===== src/rtl/spi_slave_stream.sv =====
// SPI slave exchanging a continuous stream of WIDTH-bit words per chip-select frame.
// Bus pins are oversampled in the system_clk domain; all four SPI modes and both bit orders.
module spi_slave_stream #(
    parameter int unsigned WIDTH     = 32,
    parameter bit          CPOL      = 1'b0,
    parameter bit          CPHA      = 1'b0,
    parameter bit          LSB_FIRST = 1'b0
) (
    input  logic             system_clk,
    input  logic             system_nrst,
    input  logic             pin_ncs,
    input  logic             pin_clk,
    input  logic             pin_mosi,
    output logic             pin_miso,
    output logic             pin_miso_en,
    input  logic [WIDTH-1:0] tx_data,
    input  logic             tx_valid,
    output logic             tx_ready,
    output logic             tx_underrun,
    output logic [WIDTH-1:0] rx_data,
    output logic             rx_valid,
    output logic             cs_start,
    output logic             cs_stop,
    output logic             frame_error
);
    localparam int unsigned    CW   = $clog2(WIDTH);
    localparam logic [CW-1:0] LAST = CW'(WIDTH - 1);

    typedef enum logic {IDLE, ACTIVE} state_t;

    state_t            state_q, state_d;
    logic [2:0]        ncs_sync_q, ncs_sync_d;
    logic [2:0]        clk_sync_q, clk_sync_d;
    logic [2:0]        mosi_sync_q, mosi_sync_d;
    logic [1:0]        flush_q, flush_d;
    logic              armed_q, armed_d;
    logic [CW-1:0]     bit_cnt_q, bit_cnt_d;
    logic              wrapped_q, wrapped_d;
    logic [WIDTH-1:0]  tx_sr_q, tx_sr_d;
    logic [WIDTH-1:0]  rx_sr_q, rx_sr_d;
    logic [WIDTH-1:0]  rx_data_q, rx_data_d;
    logic              rx_valid_q, rx_valid_d;
    logic              cs_start_q, cs_start_d;
    logic              cs_stop_q, cs_stop_d;
    logic              frame_error_q, frame_error_d;

    logic              ncs_fall, ncs_rise, clk_rise, clk_fall;
    logic              lead_edge, trail_edge, sample_edge, shift_edge;
    logic              active, frame_start, frame_stop, do_sample, do_shift, load;
    logic [CW-1:0]     cnt_after;

    assign ncs_fall    = ncs_sync_q[2] & ~ncs_sync_q[1];
    assign ncs_rise    = ~ncs_sync_q[2] & ncs_sync_q[1];
    assign clk_rise    = ~clk_sync_q[2] & clk_sync_q[1];
    assign clk_fall    = clk_sync_q[2] & ~clk_sync_q[1];
    assign lead_edge   = CPOL ? clk_fall : clk_rise;
    assign trail_edge  = CPOL ? clk_rise : clk_fall;
    assign sample_edge = CPHA ? trail_edge : lead_edge;
    assign shift_edge  = CPHA ? lead_edge : trail_edge;

    assign active      = (state_q == ACTIVE);
    assign frame_start = (state_q == IDLE) & armed_q & ncs_fall;
    assign frame_stop  = active & ncs_rise;
    assign do_sample   = active & sample_edge;
    assign do_shift    = active & shift_edge;
    // CPHA=0 preloads at frame start, so a zero count on a shift edge only reloads after a wrap
    assign load        = (frame_start & ~CPHA) |
                         (do_shift & (bit_cnt_q == '0) & (CPHA | wrapped_q));

    always_ff @(posedge system_clk or negedge system_nrst) begin
        if (!system_nrst) begin
            state_q <= IDLE;
        end else begin
            state_q <= state_d;
        end
    end

    always_comb begin
        state_d = state_q;
        case (state_q)
            IDLE:    if (frame_start) state_d = ACTIVE;
            ACTIVE:  if (ncs_rise)    state_d = IDLE;
            default: state_d = IDLE;
        endcase
    end

    always_comb begin
        ncs_sync_d    = {ncs_sync_q[1:0], pin_ncs};
        clk_sync_d    = {clk_sync_q[1:0], pin_clk};
        mosi_sync_d   = {mosi_sync_q[1:0], pin_mosi};
        flush_d       = {flush_q[0], 1'b1};
        // arm only once the ncs chain holds a genuinely sampled high level
        armed_d       = armed_q | (flush_q[1] & ncs_sync_q[1]);
        bit_cnt_d     = bit_cnt_q;
        wrapped_d     = wrapped_q;
        tx_sr_d       = tx_sr_q;
        rx_sr_d       = rx_sr_q;
        rx_data_d     = rx_data_q;
        rx_valid_d    = 1'b0;
        cs_start_d    = frame_start;
        cs_stop_d     = 1'b0;
        frame_error_d = 1'b0;
        tx_ready      = 1'b0;
        tx_underrun   = 1'b0;
        cnt_after     = bit_cnt_q;

        if (frame_start) begin
            bit_cnt_d = '0;
            wrapped_d = 1'b0;
            rx_sr_d   = '0;
        end

        if (do_sample) begin
            rx_sr_d = LSB_FIRST ? {mosi_sync_q[2], rx_sr_q[WIDTH-1:1]}
                                : {rx_sr_q[WIDTH-2:0], mosi_sync_q[2]};
            if (bit_cnt_q == LAST) begin
                cnt_after  = '0;
                rx_data_d  = rx_sr_d;
                rx_valid_d = 1'b1;
                wrapped_d  = 1'b1;
            end else begin
                cnt_after  = bit_cnt_q + 1'b1;
            end
            bit_cnt_d = cnt_after;
        end

        if (load) begin
            tx_ready  = 1'b1;
            wrapped_d = 1'b0;
            if (tx_valid) begin
                tx_sr_d = tx_data;
            end else begin
                tx_sr_d     = '0;
                tx_underrun = 1'b1;
            end
        end else if (do_shift && (bit_cnt_q != '0)) begin
            tx_sr_d = LSB_FIRST ? {1'b0, tx_sr_q[WIDTH-1:1]} : {tx_sr_q[WIDTH-2:0], 1'b0};
        end

        // a sample on the stop cycle counts first, so a just-finished word is no error
        if (frame_stop) begin
            cs_stop_d     = 1'b1;
            frame_error_d = (cnt_after != '0);
        end
    end

    always_ff @(posedge system_clk or negedge system_nrst) begin
        if (!system_nrst) begin
            ncs_sync_q    <= '1;
            clk_sync_q    <= {3{CPOL}};
            mosi_sync_q   <= '0;
            flush_q       <= '0;
            armed_q       <= 1'b0;
            bit_cnt_q     <= '0;
            wrapped_q     <= 1'b0;
            tx_sr_q       <= '0;
            rx_sr_q       <= '0;
            rx_data_q     <= '0;
            rx_valid_q    <= 1'b0;
            cs_start_q    <= 1'b0;
            cs_stop_q     <= 1'b0;
            frame_error_q <= 1'b0;
        end else begin
            ncs_sync_q    <= ncs_sync_d;
            clk_sync_q    <= clk_sync_d;
            mosi_sync_q   <= mosi_sync_d;
            flush_q       <= flush_d;
            armed_q       <= armed_d;
            bit_cnt_q     <= bit_cnt_d;
            wrapped_q     <= wrapped_d;
            tx_sr_q       <= tx_sr_d;
            rx_sr_q       <= rx_sr_d;
            rx_data_q     <= rx_data_d;
            rx_valid_q    <= rx_valid_d;
            cs_start_q    <= cs_start_d;
            cs_stop_q     <= cs_stop_d;
            frame_error_q <= frame_error_d;
        end
    end

    assign pin_miso    = LSB_FIRST ? tx_sr_q[0] : tx_sr_q[WIDTH-1];
    assign pin_miso_en = active & ~pin_ncs;
    assign rx_data     = rx_data_q;
    assign rx_valid    = rx_valid_q;
    assign cs_start    = cs_start_q;
    assign cs_stop     = cs_stop_q;
    assign frame_error = frame_error_q;

endmodule

===== config.mk =====
export PLATFORM = asap7
export DESIGN_NAME = spi_slave_stream
export DESIGN_NICKNAME = d
export VERILOG_FILES = /design/src/rtl/spi_slave_stream.sv
export SDC_FILE = /design/constraint.sdc
export NUM_CORES = 1
export LEC_CHECK = 0
export BUFFER_PORTS_ARGS = -buffer_cell BUFx2_ASAP7_75t_R
export CAP_MARGIN = 40
export CORE_MARGIN = 1
export CORE_UTILIZATION = 45
export CORNER = WC
export DETAILED_ROUTE_END_ITERATION = 16
export PLACE_DENSITY = 0.66
export SLEW_MARGIN = 25
export SYNTH_ARGS = -nofsm -noshare
export SYNTH_HDL_FRONTEND = slang
export SYNTH_SLANG_ARGS = --single-unit

===== constraint.sdc =====
# times in ps, capacitances in fF
create_clock -name system_clk -period 497 [get_ports system_clk]
set_input_delay 74.55 -clock system_clk [delete_from_list [all_inputs] [get_ports system_clk]]
set_output_delay 74.55 -clock system_clk [all_outputs]
set_load 3 [all_outputs]

# Word level (Yosys, flattened, before mapping)
# Index checks and enable logic that the tools add are counted.
# word_totals
register_bits,118
in_bits,38
output_inout_bits,40
# classes
reduce_logical,7
eq_ne,1
n_addsub,1
n_mux,23
bitwise,21
# ops
cell,n
two-way mux 32 bit,3
two-way mux 31 bit,2
two-way mux 5 bit,4
AND 1 bit,13
two-way mux 1 bit,13
nonzero test 5 bit,2
inverter 1 bit,6
"adder 5 x 1 -> 5 bit, second input constant",1
"equality test 5 bit, second input constant",1
logical NOT 5 bit,1
nonzero test 2 bit,2
OR 1 bit,2
one-hot mux 1 bit (2 select lines),1
AND reduction 2 bit,1
logical AND 1 bit,1

# Depth between registers and ports, before layout
# Gate-level depths: netlist of run 1.
# depth
depth_word,7
ltp_mapped,7
depth_no_buf,5

# Worst setup path before layout of run 1
# Ideal clock, no wire load.
# synth_path
path_kind,flip-flop to output port
startpoint,"reg state_q, in the netlist active"
endpoint,out tx_underrun
stages_incl_launch_ff,8
arrival_time_ps,398.2
required_time_ps,422.4
path_slack_ps,24.3
cell_sequence,DFFASRHQNx1 -> INVx2 -> OR4x1 -> INVx1 -> BUFx2 -> NOR2x1 -> BUFx3 -> NOR2x1
# synth_via
elab_chain_cells,5
elab_cells_between_ends,8
classes_between,1 x mux; 7 x bitwise
# synth_lines
element,line_no,text
from (decl),31,"state_t state_q, state_d;"
from (signal assigned),74,state_q <= state_d;
AND 1 bit / inverter 1 bit (equally long branches),n/a,
AND 1 bit (on tied branches) (2 in series),"68, 62",
OR 1 bit *,67,assign load = (frame_start & ~CPHA) |
two-way mux 1 bit *,127,if (load) begin
to (decl),19,"output logic tx_underrun,"
# Mark *: on every way between the ends. The rest lies on a longest branch, timed or not.

# Worst setup path after layout of run 1
# layout_path
startpoint,reg bit_cnt_q[0]
endpoint,out tx_underrun
# layout_via
elab_chain_cells,5
# layout_lines
element,line_no,text
from (decl),37,"logic [CW-1:0] bit_cnt_q, bit_cnt_d;"
from (signal assigned),169,bit_cnt_q <= bit_cnt_d;
logical NOT 5 bit,68,(do_shift & (bit_cnt_q == '0) & (CPHA | wrapped_q));
AND 1 bit (2 in series),68,
OR 1 bit,67,
two-way mux 1 bit,127,
# No other way between the ends.

==> results, run 1 <==
- The reported max-cap violation count is 0.
- The filler cell count is 910.
- The minimum clock period is 493 ps.
- The routed via count divided by cell count is 7.13.
- The pin count of the biggest net entering global routing is 68.
- The fraction of layout instances using a drive strength above 1 is 32.3%.
- Synthesis inferred 118 register bits.
- Cells fill 55.9% of the core in the end.
- In the layout the commonest cells are 119 x TIEHIx1_ASAP7_75t_R, 118 x DFFASRHQNx1_ASAP7_75t_R, 111 x BUFx2_ASAP7_75t_R, 49 x INVx1_ASAP7_75t_R.
- Setup repair after global routing could not meet its margin everywhere.
- The first-pass iteration count of the detailed router is 4.
- The CTS tree is built.
- The count of pins over their slew limit was 0.
- At the end of routability-driven placement, the weighted congestion stood at 0.546.
- The maximum resistive drop on vdd is 1980 uV.
- The total of warnings raised by yosys is 1.
- In this run the worst path has a maximum fanout of 3.
- The floorplan has 50 rows.
- The worst setup path is captured at an output port.
- After synthesis, the cell types taking the most area are DFFASRHQNx1_ASAP7_75t_R 54%, AOI22x1_ASAP7_75t_R 5.4%, OAI21x1_ASAP7_75t_R 4.9%.
- The largest area contributor in the netlist is DFFASRHQNx1_ASAP7_75t_R.
- During I/O placement, the number of pins put on the boundary was 78.
- The category of the most critical setup path is reg -> out.
- The final global-route overflow total is 0.
- The completed layout was analyzed and its total power is 0.000652 W.
- The wire length of the first global-routing pass is 2710 um.
- Summing over every cut layer, the via total after detailed routing is 5,943.
- CTS saw 118 sinks.
- The area enclosed by the die boundary is 243 um2.
- Including well taps, the total number of placed cells is 781.
- The hold slack is 2.73 ps.
- The floorplan step set the die width to 15.6 um.
- The register area share after synthesis is 53.7%.
- Once detailed placement completed, the half-perimeter wirelength came to 1050 um.
- The tightest slew margin relative to the limit is 29.0%.
- The count of nets left with antenna violations once routing finished came out at 0.
- After clock tree synthesis, the clock-pin slew on the worst setup and hold paths is 22 ps.
- The detailed-route DRC error count is 0.
- The clock skew is 8.21 ps.
- The analysis attributes to cell leakage a power of 1090 nW.
- The flow ran to the end, and the final reports show no timing, DRC or antenna violations.
- The share of synthesized flip-flops with an asynchronous set or reset is 100%.
- In this run the deepest clock path goes through 2 buffers.
- The wire length the detailed router placed on M2 is 646 um.
- The all-layer global routing usage is 8.47%.
- After synthesis, the netlist uses 27 different library cells.
- The post-detailed-routing wire length is 1670 um.
- After synthesis, the mean cell area works out to 0.162 um2.
- The via count of the first global-routing pass is 5,530.
- The core region is 183 um2.
- The post-synthesis instance area is 83.3 um2.
- The count of cells in the finished layout, fillers not included, comes to 834.
- At the pin with the least slew margin, the transition time is 227 ps.
- The root buffer cell chosen for the clock tree is BUFx4_ASAP7_75t_R.
- The average wire per standard cell is 2.00 um.
- After synthesis, the largest area contributor takes up 53.7% of total cell area.
- The final cycle utilization of the critical path is 99.2%.
- The net count of the finished layout is 759.
- The worst slack at placement is 27.7 ps.
- The total CTS buffers is 17.
- The number of antenna diodes in the final layout is 0.
- The number of levels the H-tree was split into is 4.
- The starting density of the core is 45.5%.
- The final hold violation count came to 0.
- The data required time at the worst endpoint is 422 ps.
- Synthesis handed over a netlist of 513 instances.
- Setup violations remaining at the end of the flow were counted as 0.
- The maximum operating frequency is 2.03 GHz.
- For the worst-skew pair, the clock arrives at the later sink with an insertion delay of 123 ps.
- The power per cell area is 6380 nW/um2.
- In this run the worst hold path is classified as in -> async.
- STA puts the critical path data arrival time at 418 ps.
- The M3 routed wirelength is 826 um.
- The chip height is 15.6 um.
- The growth of design area from synthesis to finish is 22.8%.
- The most instantiated flip-flop cell in the synthesis netlist is DFFASRHQNx1_ASAP7_75t_R.
- The number of buffer cells added on primary ports is 77.
- Leaving out fill and tap cells, the most frequent cell in the layout is TIEHIx1_ASAP7_75t_R.
- The kind of start point of the critical path is a flop.
- For this block, the initial DRC count from the detailed router was 150.
- The wire length on M4 is 137 um.
- After layout, the worst setup slack is 3.97 ps.
-- final timing paths --
kind / cells after the start / slack, ps / startpoint / end
hold reg to reg: 1 / 63 / ncs_sync_q[0]$_DFF_PN1_ / ncs_sync_q[1]$_DFF_PN1_
max in group asynchronous: 3 / 324 / system_nrst / rx_data[11]$_DFFE_PN0P_
setup reg to reg: 6 / 13 / bit_cnt_q[2]$_DFFE_PN0P_ / rx_data[30]$_DFFE_PN0P_
setup / recovery: 5 / 4 / bit_cnt_q[0]$_DFFE_PN0P_ / tx_underrun
min in group system_clk: 3 / 8 / pin_ncs / ncs_sync_q[0]$_DFF_PN1_
hold / removal: 2 / 3 / system_nrst / tx_sr_q[17]$_DFFE_PN0P_
-- critical path, stage by stage, from the launching register on --
cell and delay [ps]:
DFFASRHQNx1_ASAP7_75t_R 90, AND5x1_ASAP7_75t_R 69, AND5x2_ASAP7_75t_R 58, NOR2x2_ASAP7_75t_R 24, NOR2x1_ASAP7_75t_R 18, BUFx3_ASAP7_75t_R 35
-- cell usage after synthesis (4+ instances only) --
cell type,number
DFFASRHQNx1_ASAP7_75t_R,118
INVx1_ASAP7_75t_R,50
BUFx2_ASAP7_75t_R,40
AO21x1_ASAP7_75t_R,35
OAI21x1_ASAP7_75t_R,35
OA21x2_ASAP7_75t_R,34
OR3x1_ASAP7_75t_R,34
OA211x2_ASAP7_75t_R,33
AND4x1_ASAP7_75t_R,32
AOI21x1_ASAP7_75t_R,32
AOI22x1_ASAP7_75t_R,31
BUFx3_ASAP7_75t_R,7
BUFx6f_ASAP7_75t_R,6
AND2x2_ASAP7_75t_R,4
-- cell families (layout without fill, tap and decap cells) --
| kind of cell | count (synthesis) | after routing | share of synthesized area (%) |
|---|---|---|---|
| DFF | 118 | 118 | 53.7 |
| and+or+nand+nor | 84 | 84 | 9.81 |
| AOI/OAI and AO/OA | 204 | 204 | 28.2 |
| other | 1 | 119 | 0.0525 |
| buffers and inverters | 106 | 209 | 8.20 |
-- power breakdown --
part	internal [W]	switching, W
Clock	0.000177	0.0000889
Combinational	0.0000689	0.0000838
Sequential	0.000207	0.0000253
-- metrics by stage --
stage | TNS, ps | area [um2]
4_1_cts | -3.64 | 102
6_report | 0 | 102
3_3_place_gp | 0 | 94.9
3_5_place_dp | 0 | 94.9
5_1_grt | -17.0 | 102
2_1_floorplan | 0 | 88.4
-- cell type report --
| cell class | instances | area (um2) | share of cell area (%) |
|---|---|---|---|
| Multi-Input combinational cell | 288 | 31.7 | 31.0 |
| Tap cell | 100 | 2.92 | 2.85 |
| Clock inverter | 3 | 0.233 | 0.228 |
| Clock buffer | 29 | 5.47 | 5.35 |
| Inverter | 52 | 2.33 | 2.28 |
| Sequential cell | 118 | 44.7 | 43.7 |
| Timing Repair Buffer | 125 | 9.67 | 9.45 |
| Tie cell | 119 | 5.21 | 5.09 |
-- state kept, by name, summed over array words and instances, names as in the netlist --
| register | count |
|---|---|
| rx_valid | 1 |
| cs_stop | 1 |
| flush_q | 2 |
| bit_cnt_q | 5 |
| rx_data | 32 |
| frame_error | 1 |
| wrapped_q | 1 |
| rx_sr_q | 31 |
| clk_sync_q | 3 |
| ncs_sync_q | 3 |
| active | 1 |
| cs_start | 1 |
| mosi_sync_q | 3 |
| armed_q | 1 |
| tx_sr_q | 32 |
-- repair_timing --
action / 4_1_cts / 5_1_grt
gates cloned: 0 / 0
hold endpoints to repair: 62 / 1
setup endpoints to repair: 2 / 19
hold buffers: 8 / 1
pin swaps: 2 / 3
setup buffers: 9 / 3
gates resized for setup: 4 / 1
-- per-layer routing --
metal	vias up	track usage [%]	share of wire (%)
M7	-	0	0
M5	0	2.64	3.3
M3	369	16.5	50
M2	3380	20.1	39
M4	68	2.53	8.2
M6	0	0	0
M1	2126	-	-
Note: power is estimated with default switching activity, not from simulation.
==> run 2, diff against run 1 <==
Settings changed: CELL_PAD_IN_SITES_DETAIL_PLACEMENT set to 0, CELL_PAD_IN_SITES_GLOBAL_PLACEMENT set to 1, CTS_BUF_LIST set to BUFx4_ASAP7_75t_R BUFx8_ASAP7_75t_R, PLACE_DENSITY 0.66 to unset, PLACE_DENSITY_LB_ADDON set to 0.1.
==> results, run 2 (synthesis results as in run 1) <==
- The flow ran to the end, and the final reports show no timing, DRC or antenna violations.
- Data arrives at the worst endpoint at 419 ps.
- The core region area is 183 um2.
- The starting DRC count in detailed routing is 120.
- The startpoint of the worst setup timing path is bit_cnt_q[4]$_DFFE_PN0P_.
- The total design power is 0.000583 W.
- The post-detailed-routing wire length is 1730 um.
- The clock-pin slew on the worst setup and hold paths is 23 ps.
- Summed over all layers, the global routing overflow is 0.
- The final route contains 5,922 vias.
- The path depth of the worst reg2reg path is 6.
- No sink is reached through more buffers than the 2 on the longest clock path.
- The maximum operating frequency is 2.03 GHz.
- Counting the buffers created by CTS gives 17.
- The data required time at the worst endpoint is 422 ps.
- The reported max-cap violation count is 0.
- In this run the worst path has a maximum fanout of 3.
- The maximum resistive drop on vdd is 1890 uV.
- The wire length of the first global-routing pass is 2810 um.
- The H-tree was split into 4 levels.
- The part of the total power dissipated in the clock network is 33.9%.
- TritonCTS built the clock tree.
- Leaving out fill and tap cells, the most frequent cell in the layout is TIEHIx1_ASAP7_75t_R.
- The number of antenna diodes is 0.
- The latest clock arrival within the worst-skew pair is 115 ps.
- Setup slack on the worst reg-to-reg path comes out at 18 ps.
- The total clock sinks is 118.
- The startpoint of the lowest-slack register-to-register path is bit_cnt_q[2]$_DFFE_PN0P_.
- The delay of the slowest cell on the worst path is 88 ps.
- Summed over all nets, the half-perimeter wirelength after detailed placement is 1080 um.
- Cells fill 55.3% of the core in the end.
- Clock skew on the completed layout was measured at 7.96 ps.
- Summed over all nets, the switching power comes to 0.000200 W.
- The growth of design area from synthesis to finish is 21.5%.
- The category of the most critical setup path is reg -> out.
- The cell at the slowest stage of the critical path is DFFASRHQNx1_ASAP7_75t_R.
- The power per cell area is 5760 nW/um2.
- The count of nets left with antenna violations after detail routing is 0.
- The internal power consumption is 0.000382 W.
- Clock tree synthesis selected as its root buffer the cell BUFx4_ASAP7_75t_R.
- The final hold violation count was 0.
- Entering global routing, the biggest net connects 65 pins.
- STA classifies the critical path startpoint as a flop.
- For this run, design rule violations remaining after detail routing come to 0.
- The tightest slew margin relative to the limit is 41.7%.
- In the layout the commonest cells are 119 x TIEHIx1_ASAP7_75t_R, 118 x DFFASRHQNx1_ASAP7_75t_R, 103 x BUFx2_ASAP7_75t_R, 47 x INVx1_ASAP7_75t_R.
- 78 I/O pins were placed.
- Setup violations remaining at the end of the flow were counted as 0.
- The leakage component of the power is 1070 nW.
- Global routing used 8.83% of the available tracks across all layers.
- Row generation in the floorplan step produced 50 rows.
- The first-pass iteration count of the detailed router is 4.
- At the pin with the least slew margin, the transition time is 187 ps.
- The x dimension of the die is 15.6 um.
- The final weighted congestion in routability-driven placement is 0.561.
- Combinational cells account for 26.3% of the total power.
- The routed via count divided by cell count is 7.13.
- Net switching is 34.3% of the power.
- The worst path needs 494 ps of the cycle, external delays included.
- The final-stage net count is 755.
- The category of the worst setup path capture point is an output port.
- Setup repair after global routing could not meet its margin everywhere.
- In this run the worst hold path is classified as in -> reg.
- The die covers 243 um2.
- The initial utilization of the core area, before any placement, comes to 45.5%.
- The via count of the first global-routing pass is 5,711.
- Across all hold checks on the routed design, the worst slack comes to 13.4 ps.
- Traced cell by cell, the critical path runs through AND5x1 > AND5x2 > NOR2x2 > NOR2x1 > BUFx3.
- The share of total power in sequential cells is 39.8%.
- The termination of the worst setup path is tx_underrun.
- The count of pins over their slew limit came to 0.
- The chip height is 15.6 um.
- The worst register-to-register path ends at rx_data[12]$_DFFE_PN0P_.
- The final cycle utilization of the critical path is 99.3%.
- The number of buffer cells added on primary ports is 77.
- Dividing the detail-routed wire length by the instance count gives 2.09 um.
- Cells with a size suffix above 1 make up 32.2% of the layout.
-- run 2: cell types whose count changed in the layout (fill, tap and decap cells not counted) --
cell / change
BUFx10_ASAP7_75t_R: -23
BUFx8_ASAP7_75t_R: +14
BUFx2_ASAP7_75t_R: -8
INVx2_ASAP7_75t_R: +5
INVx4_ASAP7_75t_R: +4
BUFx3_ASAP7_75t_R: -3
BUFx16f_ASAP7_75t_R: +2
BUFx4_ASAP7_75t_R: +2
BUFx5_ASAP7_75t_R: +2
INVx1_ASAP7_75t_R: -2
INVx5_ASAP7_75t_R: +2
BUFx6f_ASAP7_75t_R: +1
-- run 2: power groups by stage --
stage,Clock [W],Sequential (W),Combinational (W)
finish,0.000198,0.000232,0.000153
detailed placement,0,0.000237,0.000145
floorplan,0,0.000235,0.000122
CTS,0.000201,0.000232,0.000151
global placement,0,0.000236,0.000144
global route,0.000208,0.000234,0.000160
-- run 2: repair_timing --
action / CTS / global route
hold endpoints to repair: 7 / 1
hold buffers: 7 / 2
setup buffers: 5 / 0
endpoints found under the setup margin: 2 / 2
gates resized for setup: 6 / 1
pin swaps: 3 / 1
-- run 2: worst min path at each step --
stage	start	to	slack (ps)	depth (start not counted)
floorplan	system_nrst	ncs_sync_q[0]$_DFF_PN1_	32	0
global placement	mosi_sync_q[1]$_DFF_PN0_	mosi_sync_q[2]$_DFF_PN0_	68	1
detailed placement	flush_q[0]$_DFF_PN0_	flush_q[1]$_DFF_PN0_	68	1
CTS	pin_mosi	mosi_sync_q[0]$_DFF_PN0_	8	3
global route	pin_mosi	mosi_sync_q[0]$_DFF_PN0_	4	3
finish	pin_mosi	mosi_sync_q[0]$_DFF_PN0_	13	3
-- run 2: cell type report --
type                       count  area, um2
tie                          119       5.21
clock buffer                  20       3.28
sequential                   118       44.7
multi-input combinational    288       31.7
clock inverter                12      0.962
tap                          100       2.92
fill                        1024       81.8
inverter                      52       2.36
timing repair buffer         121       9.99
-- run 2: metal layers --
metal | routed length, um | vias up | GRT usage, % | part of all wire (%)
M2 | 653 | 3392 | 20.1 | 38
M1 | - | 2118 | - | -
M4 | 155 | 64 | 2.67 | 8.9
M7 | 0 | - | 0 | 0
M6 | 0 | 0 | 0 | 0
M3 | 865 | 346 | 17.8 | 50
M5 | 57 | 2 | 2.80 | 3.3
-- run 2: stage by stage --
step / setup WS, ps / cells / TNS, ps / area [um2]
finish: 3.48 / 830 / 0 / 101
global route: -18.8 / 830 / -27.1 / 101
CTS: -2.87 / 826 / -2.87 / 100
detailed placement: 40.4 / 782 / 0 / 95.1
global placement: 47.3 / 782 / 0 / 95.1
floorplan: 24.3 / 631 / 0 / 88.4
-- run 2: critical path: cells and delay by family (launching register included) --
family        cells  cell delay, ps
flops             1              88
buf+inv           1              36
simple gates      4             179
==> run 3, diff against run 2 <==
Settings changed: CTS_CLUSTER_SIZE set to 25.
Clock period 497 ps to 490 ps, I/O delays scaled along.
==> results, run 3 (synthesis results as in run 1) <==
- Cell internal power was estimated by the tool at 0.000411 W.
- The power per cell area is 6000 nW/um2.
- The data required time at the worst endpoint is 417 ps.
- The number of top-level pins is 78.
- The final weighted congestion in routability-driven placement is 0.565.
- Per report_power, the clock group accounts for 33.3% of the total.
- The latest clock arrival within the worst-skew pair is 114 ps.
- In this run the power spent charging and discharging nets is 0.000194 W.
- The die is 15.6 um wide.
- The average wire per standard cell is 2.07 um.
- The total CTS buffers is 17.
- The first-pass iteration count of the detailed router is 4.
- The clock-pin slew on the worst setup and hold paths is 22 ps.
- The final total negative setup slack is -5.03 ps.
- The starting DRC count in detailed routing is 151.
- The critical path goes through AND5x2 > AND5x2 > NOR2x2 > NOR2x1 > BUFx3.
- The routed design uses 146 um of M4 wire.
- The final cycle utilization of the critical path is 101%.
- The tool flagged a number of max-cap violations equal to 0.
- Setup violations remaining at the end of the flow were counted as 2.
- The leakage component of the power is 1060 nW.
- The all-layer global routing usage is 8.79%.
- The worst slack at placement is 33.3 ps.
- The count of nets left with antenna violations after detail routing is 0.
- For this design, the sink count on the clock tree is 118.
- The chip height is 15.6 um.
- The final global-route overflow total is 0.
- With fillers left out, the area of the finished cells amounts to 101 um2.
- The fraction of layout instances using a drive strength above 1 is 32.1%.
- The count of pins over their slew limit came to 0.
- The final layout contains routed wiring with a total length of 1720 um.
- The share of total power in sequential cells is 39.0%.
- The post-detailed-placement cell area is 95.5 um2.
- The category of the worst setup path capture point is an output port.
- The worst-case clock buffer depth is 2.
- The CTS tree is built.
- The routed design could run at a clock period as short as 495 ps.
- The worst setup path is launched from a flop.
- After floorplanning, the core was divided into 50 placement rows.
- The starting density of the core is 45.5%.
- The filler cell count is 992.
- The area enclosed by the die boundary is 243 um2.
- The repair_antennas step left the layout with diodes totalling 0.
- The M3 routed wirelength is 878 um.
- Static timing analysis puts the maximum clock frequency at 2.02 GHz.
- After detailed routing, the wire length on M2 is 643 um.
- The class of the worst hold path is in -> reg.
- Setup repair after global routing could not meet its margin everywhere.
- The run finished, with violations left.
- The core region area is 183 um2.
- The cell chosen for the clock root is BUFx4_ASAP7_75t_R.
- The half-perimeter wire length after placement is 1100 um.
- The end-of-flow core utilization is 55.3%.
- Dividing the detail-routed via count by the number of cells gives 7.11.
- The worst setup path is of the reg -> out kind.
- On the final layout, the worst clock skew is 7.20 ps.
- The number of levels the H-tree was split into is 4.
- In this design, the stage delay of the slowest critical-path cell is 94 ps.
- On the critical path, the stage with the largest delay is an instance of DFFASRHQNx1_ASAP7_75t_R.
- In the post-route analysis, the smallest setup slack over all paths is -4.80 ps.
- In this design, the critical path's most frequently occurring cell is AND5x2_ASAP7_75t_R.
- At the worst endpoint, the arrival time is 421 ps.
- The part of the power in combinational logic is 27.7%.
- The cell family with the largest share of critical-path delay is simple AND/OR/NAND/NOR gates.
- The pin count of the biggest net entering global routing is 62.
- Of all nets on the critical path, the largest fanout is 5.
- The checks that failed: setup timing.
- The area growth from synthesis to layout is 21.5%.
- Across the VDD grid, the largest voltage drop is 2210 uV.
- For the pin with the worst max-slew slack, the measured transition is 204 ps.
- During placement, the flow inserted port buffers numbering 77.
- The switching power share of the total is 32.0%.
- Across all layers, the routed design uses 5,895 vias.
- The final hold violation count is 0.
- The wire length of the first global-routing pass is 2790 um.
- In this run the tightest slew margin relative to its limit is 36.3%.
- The net count of the finished layout is 757.
- The leading cell type in the layout, fill and taps excluded is TIEHIx1_ASAP7_75t_R.
- Leaving out fill and tap cells, the most frequent cells in the layout are 119 x TIEHIx1_ASAP7_75t_R, 118 x DFFASRHQNx1_ASAP7_75t_R, 101 x BUFx2_ASAP7_75t_R, 48 x INVx1_ASAP7_75t_R.
- The combined buffer and inverter count along the critical path is 1.
- In the routed design, unresolved DRC markers number 0.
- The via count of the first global-routing pass is 5,772.
[run 3: what timing repair did]
| action | in CTS | in global routing |
|---|---|---|
| pin swaps | 2 | 1 |
| setup endpoints to repair | 2 | 32 |
| hold buffers | 7 | 0 |
| setup buffers | 7 | 1 |
| endpoints found under the hold margin | 37 | 0 |
| cloned | 0 | 0 |
| resized for setup | 4 | 3 |
[run 3: worst paths after layout]
| path | from | to | slack [ps] | cells after the start |
|---|---|---|---|---|
| max | bit_cnt_q[2]$_DFFE_PN0P_ | tx_underrun | -5 | 5 |
| min | pin_mosi | mosi_sync_q[0]$_DFF_PN0_ | 11 | 3 |
| max reg2reg | bit_cnt_q[2]$_DFFE_PN0P_ | rx_data[15]$_DFFE_PN0P_ | 15 | 6 |
| min reg2reg | flush_q[0]$_DFF_PN0_ | flush_q[1]$_DFF_PN0_ | 62 | 1 |
| max in group asynchronous | system_nrst | tx_sr_q[17]$_DFFE_PN0P_ | 313 | 3 |
| min in group asynchronous | system_nrst | cs_start$_DFF_PN0_ | 11 | 2 |
[run 3: tightest hold or removal path, delay by kind of cell]
family	cells	cell delay, ps
buffers and inverters	3	75
[run 3: area by class of cell]
cell class	count	area, um2	share of cell area [%]
timing repair buffer	123	9.87	9.76
inverter	52	2.33	2.31
multi-input combinational	288	31.9	31.5
tie	119	5.21	5.15
sequential	118	44.7	44.2
clock buffer	25	3.94	3.89
clock inverter	4	0.277	0.274
tap	100	2.92	2.88
[run 3: routing by layer]
| metal | part of all wire, % | GRT usage [%] |
|---|---|---|
| M2 | 37 | 19.9 |
| M3 | 51 | 17.9 |
| M4 | 8.5 | 2.58 |
| M5 | 2.9 | 2.78 |
| M6 | 0 | 0 |
| M7 | 0 | 0 |
[run 3: power by group through the flow]
stage	registers [W]	logic (W)	clock network, W
floorplan	0.000238	0.000124	0
global placement	0.000240	0.000159	0
detailed placement	0.000240	0.000160	0
CTS	0.000236	0.000166	0.000205
global route	0.000239	0.000176	0.000212
finish	0.000237	0.000168	0.000202
[run 3: per-stage QoR]
stage | total power [W] | hold slack [ps] | cells
2_1_floorplan | 0.000362 | 30.7 | 631
3_3_place_gp | 0.000399 | 68.0 | 785
3_5_place_dp | 0.000400 | 67.8 | 785
4_1_cts | 0.000606 | 7.59 | 828
5_1_grt | 0.000627 | 3.67 | 829
6_report | 0.000607 | 10.8 | 829
